Note: the PDK is modified. The flow below ran on IHP SG13G2 with a modified .lib file, in which the cells' delays, pin capacitances and power were randomly rescaled. The results are therefore not those of the original IHP SG13G2. The other PDK files (.lef, .gds, wire RC) are unchanged.

### config.mk
export PLATFORM = ihp-sg13g2
export DESIGN_NAME = result_transmitter
export DESIGN_NICKNAME = d
export VERILOG_FILES = /design/src/rtl/result_transmitter_pkg.sv /design/src/rtl/uart_tx_byte.sv /design/src/rtl/result_transmitter.sv
export SDC_FILE = /design/constraint.sdc
export NUM_CORES = 1
export LEC_CHECK = 0
export BUFFER_PORTS_ARGS = -buffer_cell sg13g2_buf_2
export CORE_MARGIN = 18
export CORE_UTILIZATION = 60
export DETAILED_ROUTE_END_ITERATION = 8
export LIB_FILES = /design/modified/sg13g2_stdcell_typ_1p20V_25C.lib
export PLACE_DENSITY = 0.83
export SYNTH_ARGS = -nofsm -noshare
export SYNTH_HDL_FRONTEND = slang
export SYNTH_HIERARCHICAL = 1
export SYNTH_SLANG_ARGS = --single-unit
export TNS_END_PERCENT = 5
### constraint.sdc
create_clock -name clk -period 2.8 [get_ports clk]
set_clock_uncertainty 0.05 [all_clocks]
set_input_delay 0.14 -clock clk [delete_from_list [all_inputs] [get_ports clk]]
set_output_delay 0.14 -clock clk [all_outputs]
set_load 0.01 [all_outputs]
### src/rtl/result_transmitter_pkg.sv
// Shared calculator definitions: UART state enum, ASCII constants, message length.
// Latency: n/a (types and constants only).
// Backpressure: n/a. RESULT_TX_CRLF_EN selects a 6-byte message (CR LF appended), else 4 bytes.
package result_transmitter_pkg;

   typedef enum logic [1:0] {
      IDLE  = 2'd0,
      START = 2'd1,
      DATA  = 2'd2,
      STOP  = 2'd3
   } txState_t;

   localparam logic [7:0] ASCII_PLUS  = 8'h2B;
   localparam logic [7:0] ASCII_MINUS = 8'h2D;
   localparam logic [7:0] ASCII_ZERO  = 8'h30;
   localparam logic [7:0] ASCII_QMARK = 8'h3F;
   localparam logic [7:0] ASCII_CR    = 8'h0D;
   localparam logic [7:0] ASCII_LF    = 8'h0A;

`ifdef RESULT_TX_CRLF_EN
   localparam int MSG_LEN = 6;
`else
   localparam int MSG_LEN = 4;
`endif

   // Byte index width; covers both message lengths.
   localparam int IDX_W = 3;

   // BCD digit to ASCII; non-decimal codes become '?'.
   function automatic logic [7:0] digitChar(input logic [3:0] d);
      return (d > 4'd9) ? ASCII_QMARK : (ASCII_ZERO + {4'd0, d});
   endfunction

endpackage

### src/rtl/uart_tx_byte.sv
// Serialises one byte as 8N1 UART (start, 8 data LSB first, stop), CLKS_PER_BIT cycles per bit.
// Latency: TxD goes low on the edge that accepts the byte; frame lasts 10*CLKS_PER_BIT cycles.
// Backpressure: byteReady high when idle or in the last cycle of the stop bit, so frames chain gap-free.
module uart_tx_byte
   import result_transmitter_pkg::*;
#(
   parameter int CLKS_PER_BIT = 10416
) (
   input  logic       clk,
   input  logic       reset,
   input  logic       byteValid,
   input  logic [7:0] byteData,
   output logic       byteReady,
   output logic       byteEnd,
   output logic       TxD
);

   localparam int CNT_W = (CLKS_PER_BIT > 2) ? $clog2(CLKS_PER_BIT) : 1;
   localparam logic [CNT_W-1:0] CNT_LAST = CNT_W'(CLKS_PER_BIT - 1);

   txState_t         state, stateNext;
   logic [CNT_W-1:0] bitCnt, bitCntNext;
   logic [2:0]       bitIdx, bitIdxNext;
   logic [7:0]       shiftReg, shiftNext;
   logic             txdReg, txdNext;
   logic             bitEnd;

   assign bitEnd    = (bitCnt == CNT_LAST);
   assign byteEnd   = (state == STOP) && bitEnd;
   assign byteReady = (state == IDLE) || byteEnd;
   assign TxD       = txdReg;

   // State and datapath registers; TxD is registered so it changes exactly on bit boundaries.
   always_ff @(posedge clk) begin
      if (reset) begin
         state    <= IDLE;
         bitCnt   <= '0;
         bitIdx   <= '0;
         shiftReg <= '0;
         txdReg   <= 1'b1;
      end else begin
         state    <= stateNext;
         bitCnt   <= bitCntNext;
         bitIdx   <= bitIdxNext;
         shiftReg <= shiftNext;
         txdReg   <= txdNext;
      end
   end

   // Next-state logic: bit counter wraps to 0 at each bit boundary; STOP may chain straight into START.
   always_comb begin
      stateNext  = state;
      bitCntNext = bitEnd ? '0 : bitCnt + 1'b1;
      bitIdxNext = bitIdx;
      shiftNext  = shiftReg;
      txdNext    = txdReg;
      case (state)
         IDLE: begin
            bitCntNext = '0;
            txdNext    = 1'b1;
            if (byteValid) begin
               stateNext = START;
               shiftNext = byteData;
               txdNext   = 1'b0;
            end
         end
         START: begin
            if (bitEnd) begin
               stateNext  = DATA;
               bitIdxNext = '0;
               txdNext    = shiftReg[0];
               shiftNext  = shiftReg >> 1;
            end
         end
         DATA: begin
            if (bitEnd) begin
               if (bitIdx == 3'd7) begin
                  stateNext = STOP;
                  txdNext   = 1'b1;
               end else begin
                  bitIdxNext = bitIdx + 1'b1;
                  txdNext    = shiftReg[0];
                  shiftNext  = shiftReg >> 1;
               end
            end
         end
         STOP: begin
            if (bitEnd) begin
               if (byteValid) begin
                  stateNext = START;
                  shiftNext = byteData;
                  txdNext   = 1'b0;
               end else begin
                  stateNext = IDLE;
                  txdNext   = 1'b1;
               end
            end
         end
         default: begin
            stateNext  = IDLE;
            bitCntNext = '0;
            txdNext    = 1'b1;
         end
      endcase
   end

endmodule

### src/rtl/result_transmitter.sv
// Sends a signed 3-digit BCD result as ASCII over UART: sign, hundreds, tens, ones (+ CR LF with RESULT_TX_CRLF_EN).
// Latency: start bit on the accepting edge; done pulses on the edge ending the last stop bit.
// Backpressure: start is ignored (not queued) while busy; inputs are captured on acceptance.
module result_transmitter
   import result_transmitter_pkg::*;
#(
   parameter int CLKS_PER_BIT = 10416
) (
   input  logic       clk,
   input  logic       reset,
   input  logic       start,
   input  logic       sign,
   input  logic [3:0] hundreds,
   input  logic [3:0] tens,
   input  logic [3:0] ones,
   output logic       TxD,
   output logic       busy,
   output logic       done
);

   logic             busyReg, doneReg;
   logic [3:0]       hundCap, tensCap, onesCap;
   logic [IDX_W-1:0] byteIdx, nextIdx;
   logic             byteValid, byteReady, byteEnd;
   logic [7:0]       byteData;
   logic             accept, lastByte;

   assign accept    = !busyReg && start && byteReady;
   assign lastByte  = (byteIdx == IDX_W'(MSG_LEN - 1));
   assign byteValid = accept || (busyReg && byteEnd && !lastByte);
   assign busy      = busyReg;
   assign done      = doneReg;

   // Byte to hand to the serialiser: the sign byte comes straight from the inputs on acceptance,
   // later bytes come from the captured digits.
   always_comb begin
      nextIdx  = byteIdx + 1'b1;
      byteData = ASCII_QMARK;
      if (!busyReg) begin
         byteData = sign ? ASCII_MINUS : ASCII_PLUS;
      end else begin
         case (nextIdx)
            3'd1:    byteData = digitChar(hundCap);
            3'd2:    byteData = digitChar(tensCap);
            3'd3:    byteData = digitChar(onesCap);
`ifdef RESULT_TX_CRLF_EN
            3'd4:    byteData = ASCII_CR;
            3'd5:    byteData = ASCII_LF;
`endif
            default: byteData = ASCII_QMARK;
         endcase
      end
   end

   // Message sequencing: capture on accept, advance per completed byte, done on the final stop bit.
   always_ff @(posedge clk) begin
      if (reset) begin
         busyReg <= 1'b0;
         doneReg <= 1'b0;
         hundCap <= '0;
         tensCap <= '0;
         onesCap <= '0;
         byteIdx <= '0;
      end else begin
         doneReg <= 1'b0;
         if (accept) begin
            busyReg <= 1'b1;
            hundCap <= hundreds;
            tensCap <= tens;
            onesCap <= ones;
            byteIdx <= '0;
         end else if (busyReg && byteEnd) begin
            if (lastByte) begin
               busyReg <= 1'b0;
               doneReg <= 1'b1;
            end else begin
               byteIdx <= nextIdx;
            end
         end
      end
   end

   uart_tx_byte #(
      .CLKS_PER_BIT(CLKS_PER_BIT)
   ) uTxByte (
      .clk      (clk),
      .reset    (reset),
      .byteValid(byteValid),
      .byteData (byteData),
      .byteReady(byteReady),
      .byteEnd  (byteEnd),
      .TxD      (TxD)
   );

endmodule

### ihp-sg13g2_excerpts/config.mk
# Some lines of ihp-sg13g2/config.mk
# The design's config.mk overrides what is set with ?=.
export DONT_USE_CELLS += \
sg13g2_lgcp_1 \
sg13g2_sighold \
sg13g2_slgcp_1 \
sg13g2_dfrbp_2
export IO_PLACER_V ?= Metal2
export IO_PLACER_H ?= Metal3
export CORE_MARGIN ?= 17.5
export PLACE_DENSITY ?= 0.65
export MIN_ROUTING_LAYER    ?= Metal2
export MAX_ROUTING_LAYER    ?= Metal5
### ihp-sg13g2_excerpts/tech.lef
# Some lines of ihp-sg13g2/lef/sg13g2_tech.lef
LAYER Metal1
  TYPE ROUTING ;
  DIRECTION HORIZONTAL ;
  PITCH 0.42 ;
  WIDTH 0.16 ;
END Metal1
LAYER Metal2
  TYPE ROUTING ;
  DIRECTION VERTICAL ;
  PITCH 0.48 ;
  WIDTH 0.20 ;
END Metal2
LAYER Metal3
  TYPE ROUTING ;
  DIRECTION HORIZONTAL ;
  PITCH 0.42 ;
  WIDTH 0.20 ;
END Metal3
LAYER Metal4
  TYPE ROUTING ;
  DIRECTION VERTICAL ;
  PITCH 0.48 ;
  WIDTH 0.20 ;
END Metal4
LAYER Metal5
  TYPE ROUTING ;
  DIRECTION HORIZONTAL ;
  PITCH 0.42 ;
  WIDTH 0.20 ;
END Metal5
# Some lines of ihp-sg13g2/lef/sg13g2_stdcell.lef
SITE CoreSite
  CLASS CORE ;
  SIZE 0.48 BY 3.78 ;
END CoreSite
### ihp-sg13g2_excerpts/setRC.tcl
# Some lines of ihp-sg13g2/setRC.tcl
# Resistance in kohm and capacitance in pF, per um of wire. Final timing uses extracted values instead.
set_layer_rc -layer Metal2 -resistance 2.53519E-03 -capacitance 1.69121E-04
set_layer_rc -layer Metal3 -resistance 1.54329E-03 -capacitance 1.82832E-04
set_layer_rc -layer Metal4 -resistance 6.31424E-04 -capacitance 1.66454E-04
set_layer_rc -layer Metal5 -resistance 6.84051E-04 -capacitance 8.57431E-05
set_wire_rc -signal -resistance 2.07259E-03 -capacitance 1.73072E-04
set_wire_rc -clock -resistance 2.48603E-03 -capacitance 1.44812E-04
### ihp-sg13g2_excerpts/modified/cells.lib
/* Modified .lib (not the original IHP SG13G2 values) */
/* An excerpt, not the whole library; the values are the modified ones that the flow read. Cells:
   for some kinds of gate, the type with the most total area after synthesis (run 1). It also covers
   part of the worst setup path after synthesis (run 1). Some of that path's arcs have their delay
   table, with only the index points near the path's slews and loads. Where several tables fit an
   arc's edges, the slowest sets its delay; tables that set no delay on this path are left out. The
   other tables are samples, cut to their first index points. Everything else is left out. */
/* /design/modified/sg13g2_stdcell_typ_1p20V_25C.lib (modified) */
library (sg13g2_stdcell_typ_1p20V_25C) {
  delay_model : table_lookup;
  capacitive_load_unit (1,pf);
  leakage_power_unit : "1pW";
  time_unit : "1ns";
  voltage_unit : "1V";
  nom_voltage : 1.2;
  power_lut_template (POWER_7x7ds1) {
    variable_1 : input_transition_time;
    variable_2 : total_output_net_capacitance;
  }
  lu_table_template (TIMING_DELAY_7x7ds1) {
    variable_1 : input_net_transition;
    variable_2 : total_output_net_capacitance;
  }
  power_lut_template (passive_POWER_7x1ds1) {
    variable_1 : input_transition_time;
  }
  cell (sg13g2_a21oi_1) {
    area : 9.072;
    cell_leakage_power : 187.742;
    pin (Y) {
      direction : "output";
      function : "!((A1*A2)+B1)";
      internal_power () {
        related_pin : "B1";
        rise_power (POWER_7x7ds1) {
          index_1 ("0.0186, 0.0966");
          index_2 ("0.001, 0.0234, 0.039");
          values ( \
            "0.00189611, 0.00227442, 0.00223953", \
            "0.00184585, 0.00206401, 0.00210462" \
          );
        }
      }
    }
    pin (A1) {
      direction : "input";
      capacitance : 0.0020796;
    }
    pin (A2) {
      direction : "input";
      capacitance : 0.00210415;
    }
    pin (B1) {
      direction : "input";
      capacitance : 0.00198602;
    }
  }
  cell (sg13g2_a221oi_1) {
    area : 14.5152;
    pin (Y) {
      direction : "output";
      function : "!((A1*A2)+(B1*B2)+C1)";
      timing () {
        related_pin : "B1";
        timing_sense : negative_unate;
        timing_type : combinational;
        when : "(A1 * !A2 * B2 * !C1)";
        cell_rise (TIMING_DELAY_7x7ds1) {
          index_1 ("0.0186, 0.0966");
          index_2 ("0.001, 0.0234");
          values ( \
            "0.069668, 0.216249", \
            "0.0891366, 0.237944" \
          );
        }
      }
    }
    pin (A1) {
      direction : "input";
      capacitance : 0.00204692;
    }
    pin (A2) {
      direction : "input";
      capacitance : 0.0020717;
    }
    pin (B1) {
      direction : "input";
      capacitance : 0.00201793;
    }
    pin (B2) {
      direction : "input";
      capacitance : 0.00208421;
    }
    pin (C1) {
      direction : "input";
      capacitance : 0.00197057;
    }
  }
  cell (sg13g2_and2_1) {
    area : 9.072;
    cell_leakage_power : 196.782;
    pin (X) {
      direction : "output";
      function : "(A*B)";
    }
    pin (A) {
      direction : "input";
      capacitance : 0.00213575;
    }
    pin (B) {
      direction : "input";
      capacitance : 0.00213034;
    }
  }
  cell (sg13g2_and3_1) {
    area : 12.7008;
    pin (X) {
      direction : "output";
      function : "(A*B*C)";
      timing () {
        related_pin : "B";
        timing_sense : positive_unate;
        timing_type : combinational;
        cell_rise (TIMING_DELAY_7x7ds1) {
          index_1 ("0.0186, 0.0966, 0.174");
          index_2 ("0.001, 0.0234");
          values ( \
            "0.0733376, 0.129183", \
            "0.0960379, 0.152417", \
            "0.112891, 0.170503" \
          );
        }
      }
    }
    pin (A) {
      direction : "input";
      capacitance : 0.00213;
    }
    pin (B) {
      direction : "input";
      capacitance : 0.0021121;
    }
    pin (C) {
      direction : "input";
      capacitance : 0.00211888;
    }
  }
  cell (sg13g2_buf_16) {
    area : 45.36;
    pin (X) {
      direction : "output";
      function : "A";
      timing () {
        related_pin : "A";
        timing_sense : positive_unate;
        timing_type : combinational;
        cell_rise (TIMING_DELAY_7x7ds1) {
          index_1 ("0.0186, 0.0966");
          index_2 ("0.001, 0.3744");
          values ( \
            "0.0391787, 0.0909594", \
            "0.065527, 0.118143" \
          );
        }
      }
    }
    pin (A) {
      direction : "input";
      capacitance : 0.0132989;
    }
  }
  cell (sg13g2_buf_8) {
    area : 23.5872;
    cell_leakage_power : 1717.87;
    pin (X) {
      direction : "output";
      function : "A";
    }
    pin (A) {
      direction : "input";
      capacitance : 0.00668131;
    }
  }
  cell (sg13g2_dfrbpq_1) {
    area : 48.9888;
    cell_leakage_power : 827.036;
    pin (Q) {
      direction : "output";
      function : "IQ";
      timing () {
        related_pin : "CLK";
        timing_sense : non_unate;
        timing_type : rising_edge;
        cell_fall (TIMING_DELAY_7x7ds1) {
          index_1 ("0.0186, 0.0966, 0.174");
          index_2 ("0.001, 0.0234");
          values ( \
            "0.140399, 0.190297", \
            "0.174624, 0.224636", \
            "0.197631, 0.247617" \
          );
        }
      }
    }
    pin (CLK) {
      direction : "input";
      capacitance : 0.00210496;
      internal_power () {
        rise_power (passive_POWER_7x1ds1) {
          index_1 ("0.0186, 0.0966, 0.174");
          values ( \
            "0.0141399, 0.0136454, 0.0136792" \
          );
        }
      }
    }
    pin (D) {
      direction : "input";
      capacitance : 0.00107891;
    }
    pin (RESET_B) {
      direction : "input";
      capacitance : 0.00386586;
    }
    ff (IQ,IQN) {
      clear : "RESET_B'";
      clocked_on : "CLK";
      next_state : "D";
    }
  }
  cell (sg13g2_inv_1) {
    area : 5.4432;
    cell_leakage_power : 93.8748;
    pin (Y) {
      direction : "output";
      function : "!(A)";
      timing () {
        related_pin : "A";
        timing_sense : negative_unate;
        timing_type : combinational;
        cell_rise (TIMING_DELAY_7x7ds1) {
          index_1 ("0.0186, 0.0966, 0.174");
          index_2 ("0.001, 0.0234");
          values ( \
            "0.0203591, 0.0840479", \
            "0.0394351, 0.126105", \
            "0.0489647, 0.15942" \
          );
        }
      }
    }
    pin (A) {
      direction : "input";
      capacitance : 0.00240866;
    }
  }
  cell (sg13g2_mux2_1) {
    area : 18.144;
    cell_leakage_power : 416.313;
    pin (X) {
      direction : "output";
      function : "(!S*A0)+(S*A1)";
      timing () {
        related_pin : "S";
        timing_sense : negative_unate;
        timing_type : combinational;
        when : "(A0 * !A1)";
        cell_fall (TIMING_DELAY_7x7ds1) {
          index_1 ("0.0966, 0.174");
          index_2 ("0.001, 0.0234, 0.039");
          values ( \
            "0.137594, 0.190398, 0.219397", \
            "0.154613, 0.207322, 0.236441" \
          );
        }
      }
    }
    pin (A0) {
      direction : "input";
      capacitance : 0.00244688;
    }
    pin (A1) {
      direction : "input";
      capacitance : 0.00253846;
    }
    pin (S) {
      direction : "input";
      capacitance : 0.00444427;
    }
  }
  cell (sg13g2_nand2_1) {
    area : 7.2576;
    cell_leakage_power : 117.806;
    pin (Y) {
      direction : "output";
      function : "!(A*B)";
      internal_power () {
        related_pin : "B";
        rise_power (POWER_7x7ds1) {
          index_1 ("0.0186, 0.0966, 0.174");
          index_2 ("0.001, 0.0234");
          values ( \
            "0.00149616, 0.00160932", \
            "0.00137915, 0.00150491", \
            "0.00146838, 0.00145761" \
          );
        }
      }
    }
    pin (A) {
      direction : "input";
      capacitance : 0.00274163;
    }
    pin (B) {
      direction : "input";
      capacitance : 0.00282921;
    }
  }
  cell (sg13g2_nand2b_1) {
    area : 9.072;
    pin (Y) {
      direction : "output";
      function : "!(!A_N*B)";
      timing () {
        related_pin : "A_N";
        timing_sense : positive_unate;
        timing_type : combinational;
        cell_fall (TIMING_DELAY_7x7ds1) {
          index_1 ("0.0186, 0.0966");
          index_2 ("0.001, 0.0234");
          values ( \
            "0.0413492, 0.104733", \
            "0.0626063, 0.126381" \
          );
        }
      }
    }
    pin (A_N) {
      direction : "input";
      capacitance : 0.00213007;
    }
    pin (B) {
      direction : "input";
      capacitance : 0.0028741;
    }
  }
  cell (sg13g2_nor2_1) {
    area : 7.2576;
    cell_leakage_power : 160.042;
    pin (Y) {
      direction : "output";
      function : "!(A+B)";
    }
    pin (A) {
      direction : "input";
      capacitance : 0.00234132;
    }
    pin (B) {
      direction : "input";
      capacitance : 0.00224768;
    }
  }
  cell (sg13g2_nor3_1) {
    area : 9.072;
    pin (Y) {
      direction : "output";
      function : "!(A+B+C)";
      timing () {
        related_pin : "C";
        timing_sense : negative_unate;
        timing_type : combinational;
        cell_rise (TIMING_DELAY_7x7ds1) {
          index_1 ("0.0186, 0.0966, 0.174");
          index_2 ("0.001, 0.0234, 0.039");
          values ( \
            "0.0368299, 0.171455, 0.262986", \
            "0.0535518, 0.191164, 0.283055", \
            "0.0645865, 0.211483, 0.303164" \
          );
        }
      }
    }
    pin (A) {
      direction : "input";
      capacitance : 0.00231845;
    }
    pin (B) {
      direction : "input";
      capacitance : 0.00232714;
    }
    pin (C) {
      direction : "input";
      capacitance : 0.00223205;
    }
  }
  cell (sg13g2_o21ai_1) {
    area : 9.072;
    cell_leakage_power : 245.682;
    pin (Y) {
      direction : "output";
      function : "!((A1+A2)*B1)";
      timing () {
        related_pin : "B1";
        timing_sense : negative_unate;
        timing_type : combinational;
        when : "(!A1 * A2)";
        cell_fall (TIMING_DELAY_7x7ds1) {
          index_1 ("0.0186, 0.0966");
          index_2 ("0.001, 0.0234, 0.039");
          values ( \
            "0.0241207, 0.0990826, 0.149851", \
            "0.0405418, 0.130275, 0.181807" \
          );
        }
      }
    }
    pin (A1) {
      direction : "input";
      capacitance : 0.00296696;
    }
    pin (A2) {
      direction : "input";
      capacitance : 0.00293973;
    }
    pin (B1) {
      direction : "input";
      capacitance : 0.00282447;
    }
  }
  cell (sg13g2_or3_1) {
    area : 12.7008;
    cell_leakage_power : 209.708;
    pin (X) {
      direction : "output";
      function : "(A+B+C)";
    }
    pin (A) {
      direction : "input";
      capacitance : 0.0025164;
    }
    pin (B) {
      direction : "input";
      capacitance : 0.0024518;
    }
    pin (C) {
      direction : "input";
      capacitance : 0.00233099;
    }
  }
  cell (sg13g2_or4_1) {
    area : 14.5152;
    pin (X) {
      direction : "output";
      function : "(A+B+C+D)";
      timing () {
        related_pin : "C";
        timing_sense : positive_unate;
        timing_type : combinational;
        cell_fall (TIMING_DELAY_7x7ds1) {
          index_1 ("0.0186, 0.0966");
          index_2 ("0.001, 0.0234");
          values ( \
            "0.157926, 0.240233", \
            "0.182272, 0.265186" \
          );
        }
      }
    }
    pin (A) {
      direction : "input";
      capacitance : 0.00251021;
    }
    pin (B) {
      direction : "input";
      capacitance : 0.00242224;
    }
    pin (C) {
      direction : "input";
      capacitance : 0.00239046;
    }
    pin (D) {
      direction : "input";
      capacitance : 0.00231082;
    }
  }
  cell (sg13g2_tiehi) {
    area : 7.2576;
    cell_leakage_power : 102.196;
    pin (L_HI) {
      direction : "output";
      function : "1";
    }
  }
  cell (sg13g2_xnor2_1) {
    area : 14.5152;
    cell_leakage_power : 266.831;
    pin (Y) {
      direction : "output";
      function : "!(A^B)";
      timing () {
        related_pin : "A";
        timing_sense : non_unate;
        timing_type : combinational;
        cell_rise (TIMING_DELAY_7x7ds1) {
          index_1 ("0.0186, 0.0966, 0.174");
          index_2 ("0.001, 0.0234");
          values ( \
            "0.0576599, 0.1976", \
            "0.0868541, 0.231698", \
            "0.10499, 0.261149" \
          );
        }
      }
    }
    pin (A) {
      direction : "input";
      capacitance : 0.00387904;
    }
    pin (B) {
      direction : "input";
      capacitance : 0.00351093;
    }
  }
}
The following results are with the modified .lib, not the original.
== Yosys cells after proc, flatten, opt, wreduce, memory -nomap -nowiden ==
Index checks and enable logic that the tools add are counted.

* Word-level logic and storage cells: 92
* Input port bits: 16
* Bits in registers: 45
* Output and inout port bits: 3

* Reduce and logical (&&, ||, !) cells: 22
* Bitwise operators: 2
* Eq/ne operators: 15
* Add/subtract/negate cells: 6
* Multiplexer cells: 33
* Order comparisons: 3

{| class="wikitable"
|+ Operator list
! cell !! number
|-
| two-way mux 8 bit || 5
|-
| case mux 8 bit (4 select lines) || 1
|-
| two-way mux 7 bit || 4
|-
| adder 6 x 4 -> 7 bit, first input constant || 3
|-
| case mux 7 bit (3 select lines) || 1
|-
| adder 14 x 1 -> 14 bit, second input constant || 1
|-
| equality test 14 bit, second input constant || 1
|-
| greater-than comparator 4 bit, second input constant || 3
|-
| two-way mux 3 bit || 4
|-
| two-way mux 1 bit || 10
|-
| two-way mux 2 bit || 5
|-
| equality test 3 x 2 -> 1 bit, second input constant || 3
|-
| != test 2 x 1 -> 1 bit, second input constant || 4
|-
| case mux 2 bit (4 select lines) || 1
|-
| AND reduction 4 bit || 2
|-
| adder 3 x 1 -> 3 bit, second input constant || 2
|-
| case mux 3 bit (2 select lines) || 1
|-
| nonzero test 2 bit || 3
|-
| OR reduction 3 bit || 2
|-
| logical AND 1 bit || 5
|-
| AND reduction 5 bit || 1
|-
| equality test 2 bit, second input constant || 2
|-
| != test 2 bit, second input constant || 2
|-
| case mux 1 bit (4 select lines) || 1
|-
| 10 further kinds || 14
|}

== Logic depth before layout (Yosys ltp) ==
Gate-level depths: netlist (run 1).

* Depth after elaboration: 8
* Mapped depth: 16
* Depth with buffers taken out: 12

== By module ==
The synthesis (run 1) kept the hierarchy.

{| class="wikitable"
|+ Modules (own cells, without submodules)
! module !! times used !! area each (um^2) !! seq. area each (um^2) !! cells an instance
|-
| uart_tx_byte || 1 || 2,834.1 || 1,371.7 || 174
|-
| result_transmitter || 1 || 1,839.7 || 832.8 || 119
|}

== Worst setup path before layout (run 1) ==
No wires, ideal clock.

* Kind: reg2reg
* Start point: register uTxByte.bitCnt[12]
* End point: register uTxByte.shiftReg[6]
* Data required time: 2.642 ns
* Cell stages (with the launch flop): 15
* Setup slack: 1.289 ns
* Path buffers: 3
* Period minus slack after synthesis: 1.511 ns
* Data arrival time: 1.352 ns
* Setup time: 0.108 ns
* Cell sequence: dfrbpq_1 nand2b_1 or4_1 or3_1 buf_4 nor3_1 nand2b_1 and3_1 buf_8 buf_16 a21o_1 nand2b_1 o21ai_1 a221oi_1 mux2_1

* Cells in the longest elaborated chain, start to end: 8
* Elaborated cells between the ends (all ways): 14
* Classes of those cells: eq/ne (4); mux (3); reduce/logical (7)

{| class="wikitable"
|+ Ends and longest elaborated chain
! element !! line !! text
|-
| start: declaration || uart_tx_byte.sv:22 || <nowiki>logic [CNT_W-1:0] bitCnt, bitCntNext;</nowiki>
|-
| start signal: assignment || uart_tx_byte.sv:43 || <nowiki>bitCnt <= bitCntNext;</nowiki>
|-
| equality test 14 bit * || uart_tx_byte.sv:28 || <nowiki>assign bitEnd = (bitCnt == CNT_LAST);</nowiki>
|-
| logical AND 1 bit * || uart_tx_byte.sv:29 || <nowiki>assign byteEnd = (state == STOP) && bitEnd;</nowiki>
|-
| via byteEnd || result_transmitter.sv:24 || <nowiki>logic byteValid, byteReady, byteEnd;</nowiki>
|-
| logical OR 1 bit * || uart_tx_byte.sv:30 || <nowiki>assign byteReady = (state == IDLE) || byteEnd;</nowiki>
|-
| via byteReady || result_transmitter.sv:24 ||
|-
| logical AND 1 bit * || result_transmitter.sv:28 || <nowiki>assign accept = !busyReg && start && byteReady;</nowiki>
|-
| logical OR 1 bit * || result_transmitter.sv:30 || <nowiki>assign byteValid = accept || (busyReg && byteEnd && !lastByte);</nowiki>
|-
| via byteValid || result_transmitter.sv:24 ||
|-
| two-way mux 8 bit * || -- ||
|-
| two-way mux 8 bit || -- ||
|-
| case mux 8 bit (4 select lines) * || -- ||
|-
| end signal: assignment || uart_tx_byte.sv:45 || <nowiki>shiftReg <= shiftNext;</nowiki>
|-
| end: declaration || uart_tx_byte.sv:24 || <nowiki>logic [7:0] shiftReg, shiftNext;</nowiki>
|}

Mark *: on every way through the listed nets, which the timed path passes. The rest lies on a longest branch. The select of a mux whose other input is x is not followed.
A chain may end at the register's enable or synchronous reset.

== Worst setup path in the final report (run 1) ==
* Start point: register uTxByte.bitCnt[12]
* End point: register uTxByte.shiftReg[5]

The elaborated chain is that of the path after synthesis.

== Cells and area after synthesis (run 1), for the excerpt's cell types ==
{| class="wikitable"
|+ Cells by type
! cell !! number !! area of all instances (um^2)
|-
| dfrbpq_1 || 45 || 2,204.5
|-
| nand2_1 || 42 || 304.8
|-
| a21oi_1 || 31 || 281.2
|-
| nor2_1 || 31 || 225.0
|-
| mux2_1 || 9 || 163.3
|-
| o21ai_1 || 13 || 117.9
|-
| xnor2_1 || 8 || 116.1
|-
| nor3_1 || 10 || 90.7
|-
| buf_8 || 3 || 70.8
|-
| nand2b_1 || 6 || 54.4
|-
| inv_1 || 9 || 49.0
|-
| buf_16 || 1 || 45.4
|-
| and2_1 || 4 || 36.3
|-
| a221oi_1 || 2 || 29.0
|-
| and3_1 || 2 || 25.4
|-
| or3_1 || 2 || 25.4
|-
| or4_1 || 1 || 14.5
|-
| tiehi || 2 || 14.5
|-
| other types (20) || 72 || 805.5
|-
| all cells || 293 || 4,673.8
|}

== Cell delays on the worst setup path before layout (run 1) ==
No wires, ideal clock.

* Kind: reg2reg
* Launch clock arrival: 0.0000 ns

{| class="wikitable"
|+ Arcs
! cell !! pins !! transitions !! slew at the input (ns) !! load (pF) !! arc delay (ns) !! output arrival (ns)
|-
| dfrbpq_1 || CLK -> Q || rise -> fall || 0.0000 || 0.0081 || 0.1480 || 0.1480
|-
| nand2b_1 || A_N -> Y || fall -> fall || 0.0317 || 0.0023 || 0.0487 || 0.1968
|-
| or4_1 || C -> X || fall -> fall || 0.0203 || 0.0072 || 0.1812 || 0.3779
|-
| or3_1 || A -> X || fall -> fall || 0.0526 || 0.0028 || 0.1431 || 0.5210
|-
| buf_4 || A -> X || fall -> fall || 0.0323 || 0.0227 || 0.0589 || 0.5799
|-
| nor3_1 || C -> Y || fall -> rise || 0.0228 || 0.0102 || 0.0933 || 0.6732
|-
| nand2b_1 || A_N -> Y || rise -> rise || 0.1112 || 0.0051 || 0.0670 || 0.7402
|-
| and3_1 || B -> X || rise -> rise || 0.0256 || 0.0068 || 0.0898 || 0.8300
|-
| buf_8 || A -> X || rise -> rise || 0.0345 || 0.0341 || 0.0536 || 0.8836
|-
| buf_16 || A -> X || rise -> rise || 0.0217 || 0.0453 || 0.0464 || 0.9300
|-
| a21o_1 || B1 -> X || rise -> rise || 0.0177 || 0.0084 || 0.0543 || 0.9843
|-
| nand2b_1 || A_N -> Y || rise -> rise || 0.0359 || 0.0029 || 0.0429 || 1.0273
|-
| o21ai_1 || B1 -> Y || rise -> fall || 0.0180 || 0.0041 || 0.0344 || 1.0616
|-
| a221oi_1 || B1 -> Y || fall -> rise || 0.0358 || 0.0112 || 0.1407 || 1.2023
|-
| mux2_1 || S -> X || rise -> fall || 0.1510 || 0.0011 || 0.1498 || 1.3520
|}

* Data arrival time: 1.3520 ns
* Data required time: 2.6416 ns
* Setup slack: 1.2895 ns

The following results are with the modified .lib, not the original.
==> results of run 1 <==
how the worst min path moves through the flow:
stage | from | endpoint | slack (ns) | depth (start not counted)
final | reset | uTxByte/bitIdx[1]$_SDFFE_PP0P_ | 0.05 | 2
after global routing | reset | uTxByte/bitIdx[1]$_SDFFE_PP0P_ | 0.03 | 2
after CTS | reset | uTxByte/bitIdx[1]$_SDFFE_PP0P_ | 0.04 | 2
after detailed placement | tensCap[0]$_SDFFE_PP0P_ | tensCap[0]$_SDFFE_PP0P_ | 0.19 | 2
after global placement | tensCap[0]$_SDFFE_PP0P_ | tensCap[0]$_SDFFE_PP0P_ | 0.18 | 2
after floorplan | hundreds[0] | hundCap[0]$_SDFFE_PP0P_ | 0.16 | 2
layer usage:
| layer | vias up | track usage, % | routed length, um |
|---|---|---|---|
| Metal1 | 1125 | - | - |
| Metal2 | 849 | 17.3 | 3770 |
| Metal3 | 36 | 9.77 | 2880 |
| Metal4 | 0 | 0 | 173 |
| Metal5 | - | 0 | 0 |
stage by stage:
stage	cells	total power (uW)	hold slack [ns]	util, %	area, um^2
2_1_floorplan	338	1280	0.161	-	5000
4_1_cts	369	1570	0.0398	68.3	5220
3_5_place_dp	357	1300	0.187	66.2	5060
3_3_place_gp	357	1300	0.185	66.2	5060
6_report	369	1560	0.0500	68.3	5220
5_1_grt	369	1610	0.0313	68.3	5220
cell type report:
type | instances | area [um^2] | share of cell area [%]
tie cells | 48 | 348 | 6.68
flip-flops and latches | 45 | 2200 | 42.3
repair buffers | 33 | 272 | 5.22
inverters | 13 | 81.6 | 1.57
multi-input cells | 218 | 2150 | 41.3
clock buffers | 12 | 158 | 3.03
power groups by stage:
stage          combinational [uW]  sequential [uW]  clock (uW)
6_report                      114             1180         262
4_1_cts                       113             1180         273
5_1_grt                       130             1190         296
2_1_floorplan                96.9             1190           0
3_3_place_gp                  109             1190           0
3_5_place_dp                  113             1190           0
cell usage in the layout (no fill, tap or decap), types with 10 or more instances in the layout:
master / netlist / routed
tiehi: 2 / 46
dfrbpq_1: 45 / 45
nand2_1: 42 / 42
a21oi_1: 31 / 31
nor2_1: 31 / 31
buf_2: 2 / 21
buf_1: 5 / 15
o21ai_1: 13 / 13
nor2b_1: 12 / 12
nor3_1: 10 / 10
logic make-up after synthesis:
| group | count (synthesis) | synth area share [%] |
|---|---|---|
| simple gates | 140 | 26.5 |
| compound gates | 55 | 11.7 |
| flops | 45 | 47.2 |
| buf+inv | 27 | 6.33 |
| xor+xnor | 14 | 4.35 |
| mux | 9 | 3.49 |
| other cells | 3 | 0.466 |
critical path, cell delays in order (launching register included):
cell      delay, ns
dfrbpq_1       0.16
nand2b_1       0.05
or4_1          0.19
or3_1          0.15
nor3_1         0.12
nand2b_1       0.08
and3_1         0.14
a21o_1         0.09
nand2b_1       0.05
o21ai_1        0.04
a21oi_1        0.06
o21ai_1        0.15
mux2_1         0.14
synth_stat cells, drive strengths merged:
master	n	share of area, %
or2	1	0.19
a21o	1	0.27
mux2	9	3.5
nand2	47	7.7
tiehi	2	0.31
a22oi	3	0.70
a221oi	2	0.62
and4	2	0.62
xnor2	8	2.5
nor2b	13	2.6
nand3	8	1.6
nand2b	6	1.2
dfrbpq	45	47
nor2	31	4.8
or3	2	0.54
inv	13	1.7
and3	2	0.54
nand4	4	0.93
tielo	1	0.16
and2	4	0.78
nor3	10	1.9
o21ai	13	2.5
a21oi	36	7.6
or4	1	0.31
xor2	6	1.9
buf	14	4.6
nand3b	1	0.27
nor4	8	2.6
sequential cells by signal (all words and copies together) (netlist names):
register,count
uTxByte/bitCnt,14
byteIdx,3
uTxByte/shiftReg,8
uTxByte/TxD,1
tensCap,4
uTxByte/bitIdx,3
onesCap,4
busy,1
done,1
hundCap,4
uTxByte/state,2
==> results_dict.tcl, run 1 <==
set metrics [dict create \
    num_vias 2010 \
    r2r-start "uTxByte/bitCnt[12]$_SDFF_PP0_" \
    ys_seq_elements 45 \
    clkTransAtPathRegs_ns 0.03 \
    avgViaCountPerCell 5.45 \
    arrival_ns 1.57 \
    start_util_pct 61.2 \
    grt_pass1_wl_um 11500 \
    finalHoldViolations 0 \
    detail-route-antenna-nets 0 \
    final_max_slew_viol_count 0 \
    drv_cap 0 \
    r2r-end "uTxByte/shiftReg[5]$_SDFFE_PP0P_" \
    syn_area_per_cell_um2 16.0 \
    io-pin-count 19 \
    nets 384 \
    first_pass_iters 4 \
    rows 23 \
    combPwrFrac_pct 7.3 \
    p_int_uw 1370 \
    critPathCaptureType "flip-flop" \
    place_ws_ns 1.24 \
    syn_to_final_growth_pct 11.6 \
    n_antenna_cell 0 \
    dieWidth_um 124 \
    leakage_uw 0.296 \
    cts_buffer_depth 2 \
    irDropWorstVdd_mv 4.19 \
    max_clock_freq_mhz 633 \
    routed_wl_um 6820 \
    antenna_found_initial 0 \
    power.density_nw_per_um2 299 \
    seq_area_frac_synth_pct 47.2 \
    gp_congestion 0.457 \
    cts_hold_buf 0 \
    critical_path_class "reg2reg" \
    clock-sinks 45 \
    drive_above_1_share_pct 13.0 \
    power.switching_uw 189 \
    rsz0062_at_grt "no" \
    switching_share_pct 12.1 \
    overflow 0 \
    period_share_pct 56.5 \
    root_buffer "buf_4" \
    r2r_slack_ns 1.22 \
    wl_per_cell_um 18.5 \
    grt_use_total_pct 6.51 \
    worstMarginPinSlew_ns 0.298 \
    seqPwrFrac_pct 75.9 \
    setup_viol 0 \
    grt_max_degree 9 \
    worst_r2r_path_depth 12 \
    tritoncts "built" \
    worst_ep_required_time_ns 2.79 \
    cts_resized 0 \
    dr.first_iter.drc_count 127 \
    core_um2 7640 \
    dieHeight_um 124 \
    path_max_fanout 6 \
    final.fill_count 394 \
    drc 0 \
    synth_warnings 4 \
    synth_area_um2 4670 \
    slew_headroom_pct 88.1 \
    fin_crit_ns 1.58 \
    clkPwrFrac_pct 16.8 \
    finalSetupTns_ns 0 \
    cp-start-kind "flip-flop" \
    setup_slack_ns 1.22 \
    drv_fanout 0 \
    hpwl_um 5390 \
    cts_max_level 3 \
    cts_setup_buffers 0 \
    n_tap_cell 0 \
    synth_cell_types 38 \
    crit_start "uTxByte/bitCnt[12]$_SDFF_PP0_" \
    grt_pass1_vias 2094 \
    die-area_um2 15400 \
    io_buffers 18 \
    crit_end "uTxByte/shiftReg[5]$_SDFFE_PP0P_" \
    syn_inst 293 \
    min_path_type "in2reg" \
    clk-insertion-delay-late_ns 0.14 \
    cts_buffers 9 \
    status "complete, no violations" \
]
Note: power is estimated with default switching activity, not from simulation.
==> inputs of run 2 (changes only) <==
--- a/config.mk
+++ b/config.mk
@@ -5,12 +5,13 @@
 export SDC_FILE = /design/constraint.sdc
 export NUM_CORES = 1
 export LEC_CHECK = 0
+export ABC_AREA = 1
 export BUFFER_PORTS_ARGS = -buffer_cell sg13g2_buf_2
 export CORE_MARGIN = 18
 export CORE_UTILIZATION = 60
 export DETAILED_ROUTE_END_ITERATION = 8
 export LIB_FILES = /design/modified/sg13g2_stdcell_typ_1p20V_25C.lib
-export PLACE_DENSITY = 0.83
+export PLACE_DENSITY = 0.84
 export SYNTH_ARGS = -nofsm -noshare
 export SYNTH_HDL_FRONTEND = slang
 export SYNTH_HIERARCHICAL = 1
==> constraint.sdc (replaced) <==
create_clock -name clk -period 1.5 [get_ports clk]
set_clock_uncertainty 0.05 [all_clocks]
set_input_delay 0.075 -clock clk [delete_from_list [all_inputs] [get_ports clk]]
set_output_delay 0.075 -clock clk [all_outputs]
set_load 0.01 [all_outputs]
The following results are with the modified .lib, not the original.
==> run 2 against run 1 <==
  * Maximum frequency grew 19%
  * Non-clock buffer count grew 10
  * Clock power grew 91%
  * Critical endpoint is now uTxByte/shiftReg[7]$_SDFFE_PP0P_
  * Largest power group unchanged
==> results_dict.tcl, run 2 <==
set metrics [dict create \
    dr.first_iter.drc_count 98 \
    cts_buffer_depth 2 \
    grt_pass1_wl_um 11900 \
    detail-route-antenna-nets 0 \
    core_um2 7150 \
    period_share_pct 88.2 \
    arrival_ns 1.31 \
    die-area_um2 15000 \
    synth_area_um2 4490 \
    yosysMostFrequentCell "nor2_1" \
    final_cell_mix "nor2_1, tiehi, dfrbpq_1" \
    synth_compound_area_share_pct 10.1 \
    max_clock_freq_mhz 756 \
    largest_reg_flops 14 \
    path_max_fanout 7 \
    hpwl_um 5370 \
    drv_cap 0 \
    cp-start-kind "flip-flop" \
    fin_crit_ns 1.32 \
    netlist_top_cells_count "nor2_1, dfrbpq_1, a21oi_1" \
    ys_seq_elements 45 \
    grt_pass1_vias 2095 \
    fin_util_pct 74.4 \
    critPathBufInv 5 \
    worst_r2r_path_depth 16 \
    r2r-end "uTxByte/shiftReg[7]$_SDFFE_PP0P_" \
    first_pass_iters 4 \
    power.density_nw_per_um2 556 \
    cp_top_family "simple AND/OR/NAND/NOR gates" \
    dieHeight_um 123 \
    clk-insertion-delay-late_ns 0.14 \
    syn_to_final_growth_pct 18.4 \
    avgViaCountPerCell 5.26 \
    rsz0062_at_grt "no" \
    io_buffers 18 \
    dieWidth_um 123 \
    finalHoldViolations 0 \
    irDropWorstVdd_mv 5.99 \
    n_antenna_cell 0 \
    metal4_length_um 193 \
    slowest_delay_ns 0.17 \
    worstMarginPinSlew_ns 0.163 \
    worst_ep_required_time_ns 1.48 \
    final_common_cell "nor2_1" \
    antenna_found_initial 0 \
    final_max_slew_viol_count 0 \
    drv_fanout 0 \
    gp_congestion 0.468 \
    clkTransAtPathRegs_ns 0.03 \
    cp_slowest_cell "dfrbpq_1" \
    synth_warnings 4 \
    routed_wl_um 7090 \
    wl_metal2_um 4300 \
    syn_area_per_cell_um2 14.8 \
    drive_above_1_share_pct 16.9 \
    synth_cell_types 31 \
    cts_resized 0 \
    seq_area_frac_synth_pct 49.1 \
    overflow 0 \
    synthTopCellsByArea "dfrbpq_1, nor2_1, a21oi_1" \
    synth_mux_area_share_pct 0 \
    setup_viol 0 \
    drc 0 \
    hold_depth 3 \
    r2r_slack_ns 0.18 \
    yosysTopAreaCellShare_pct 49.1 \
    synth_comb_area_leader "simple AND/OR/NAND/NOR gates" \
    grt_max_degree 9 \
    leakage_uw 0.248 \
    power.total_uw 2960 \
    finalSetupTns_ns 0 \
    grt_use_total_pct 6.79 \
    critical_path_class "reg2reg" \
    crit_chain "inv_1 -> nor4_1 -> nand4_1 -> buf_2 -> nor3_1 -> nand2b_1 -> nand2_2 -> nor2_2 -> inv_4 -> o21ai_1 -> a21o_1 -> nand2_2 -> buf_1 -> inv_1 -> nor2_1 -> nor3_1" \
    syn_inst 304 \
    root_buffer "buf_4" \
    crit_start "uTxByte/bitCnt[11]$_SDFF_PP0_" \
    worst-path-stages 16 \
    status "complete, no violations" \
    rows 22 \
    reg_top3 "uTxByte/bitCnt: 14 flops, uTxByte/shiftReg: 8 flops" \
    cts_max_level 3 \
    slew_headroom_pct 93.5 \
    r2r-start "uTxByte/bitCnt[11]$_SDFF_PP0_" \
    n_tap_cell 0 \
    synth_ff_type "dfrbpq_1" \
    synth_xor_area_share_pct 0 \
    start_util_pct 62.9 \
    whs_ns 0.0356 \
    min_path_type "in2reg" \
    critPathCaptureType "flip-flop" \
    tritoncts "built" \
    cts_buffers 9 \
    largest-register "uTxByte/bitCnt" \
    clock-sinks 45 \
    num_vias 2090 \
    min_from "hundreds[3]" \
    synth.largest_area_cell "dfrbpq_1" \
    synthSimpleGateAreaFrac_pct 33.0 \
    metal3_length_um 2610 \
    nets 412 \
    wl_per_cell_um 17.9 \
    io-pin-count 19 \
    min_to "hundCap[3]$_SDFFE_PP0P_" \
]
## run 2: power breakdown
group / internal, uW / switching (uW)
Sequential: 2190 / 30.3
Clock: 279 / 220
Combinational: 104 / 129
Total: 2580 / 379
## run 2: cell type report
| type | count | area, um^2 |
|---|---|---|
| clock buffer | 12 | 158 |
| fill | 340 | 1830 |
| inverter | 37 | 216 |
| multi-input combinational | 212 | 1940 |
| sequential | 45 | 2200 |
| tie | 48 | 348 |
| timing repair buffer | 43 | 455 |
## run 2: worst register-to-register path, stage delays in order (launching register included)
cell and delay (ns):
dfrbpq_1 0.17, inv_1 0.05, nor4_1 0.11, nand4_1 0.07, buf_2 0.07, nor3_1 0.09, nand2b_1 0.07, nand2_2 0.03
nor2_2 0.08, inv_4 0.06, o21ai_1 0.04, a21o_1 0.09, nand2_2 0.03, buf_1 0.07, inv_1 0.05, nor2_1 0.03
nor3_1 0.05
## run 2: how the worst max path moves through the flow
stage | endpoint | slack (ns)
floorplan | uTxByte/shiftReg[5]$_SDFFE_PP0P_ | 0.31
global placement | uTxByte/shiftReg[7]$_SDFFE_PP0P_ | 0.21
detailed placement | uTxByte/shiftReg[7]$_SDFFE_PP0P_ | 0.15
CTS | uTxByte/shiftReg[7]$_SDFFE_PP0P_ | 0.14
global route | uTxByte/shiftReg[7]$_SDFFE_PP0P_ | 0.04
finish | uTxByte/shiftReg[7]$_SDFFE_PP0P_ | 0.18
## run 2: timing repair
item / in CTS / in global routing
hold buffers: 11 / 1
hold endpoints to repair: 13 / 1
endpoints found under the setup margin: 0 / 4
setup buffers: 0 / 2
## run 2: kinds of logic (layout without fill, tap and decap cells)
logic type,after synthesis,in the layout
DFF,45,45
and+or+nand+nor,164,164
AOI/OAI and AO/OA,48,48
buffers and inverters,44,92
other,3,48
## run 2: routing by layer
| metal | global-route usage (%) | vias to the layer above | share of wire (%) |
|---|---|---|---|
| Metal5 | 0 | - | 0 |
| Metal4 | 0.123 | 0 | 2.7 |
| Metal3 | 8.81 | 30 | 37 |
| Metal2 | 19.7 | 905 | 61 |
| Metal1 | - | 1155 | - |
## run 2: stage by stage
| stage | instance area (um^2) | setup WS, ns | cells |
|---|---|---|---|
| 2_1_floorplan | 4820 | 0.312 | 349 |
| 3_3_place_gp | 4950 | 0.208 | 371 |
| 3_5_place_dp | 4950 | 0.153 | 371 |
| 4_1_cts | 5290 | 0.135 | 394 |
| 5_1_grt | 5320 | 0.0418 | 397 |
| 6_report | 5320 | 0.177 | 397 |
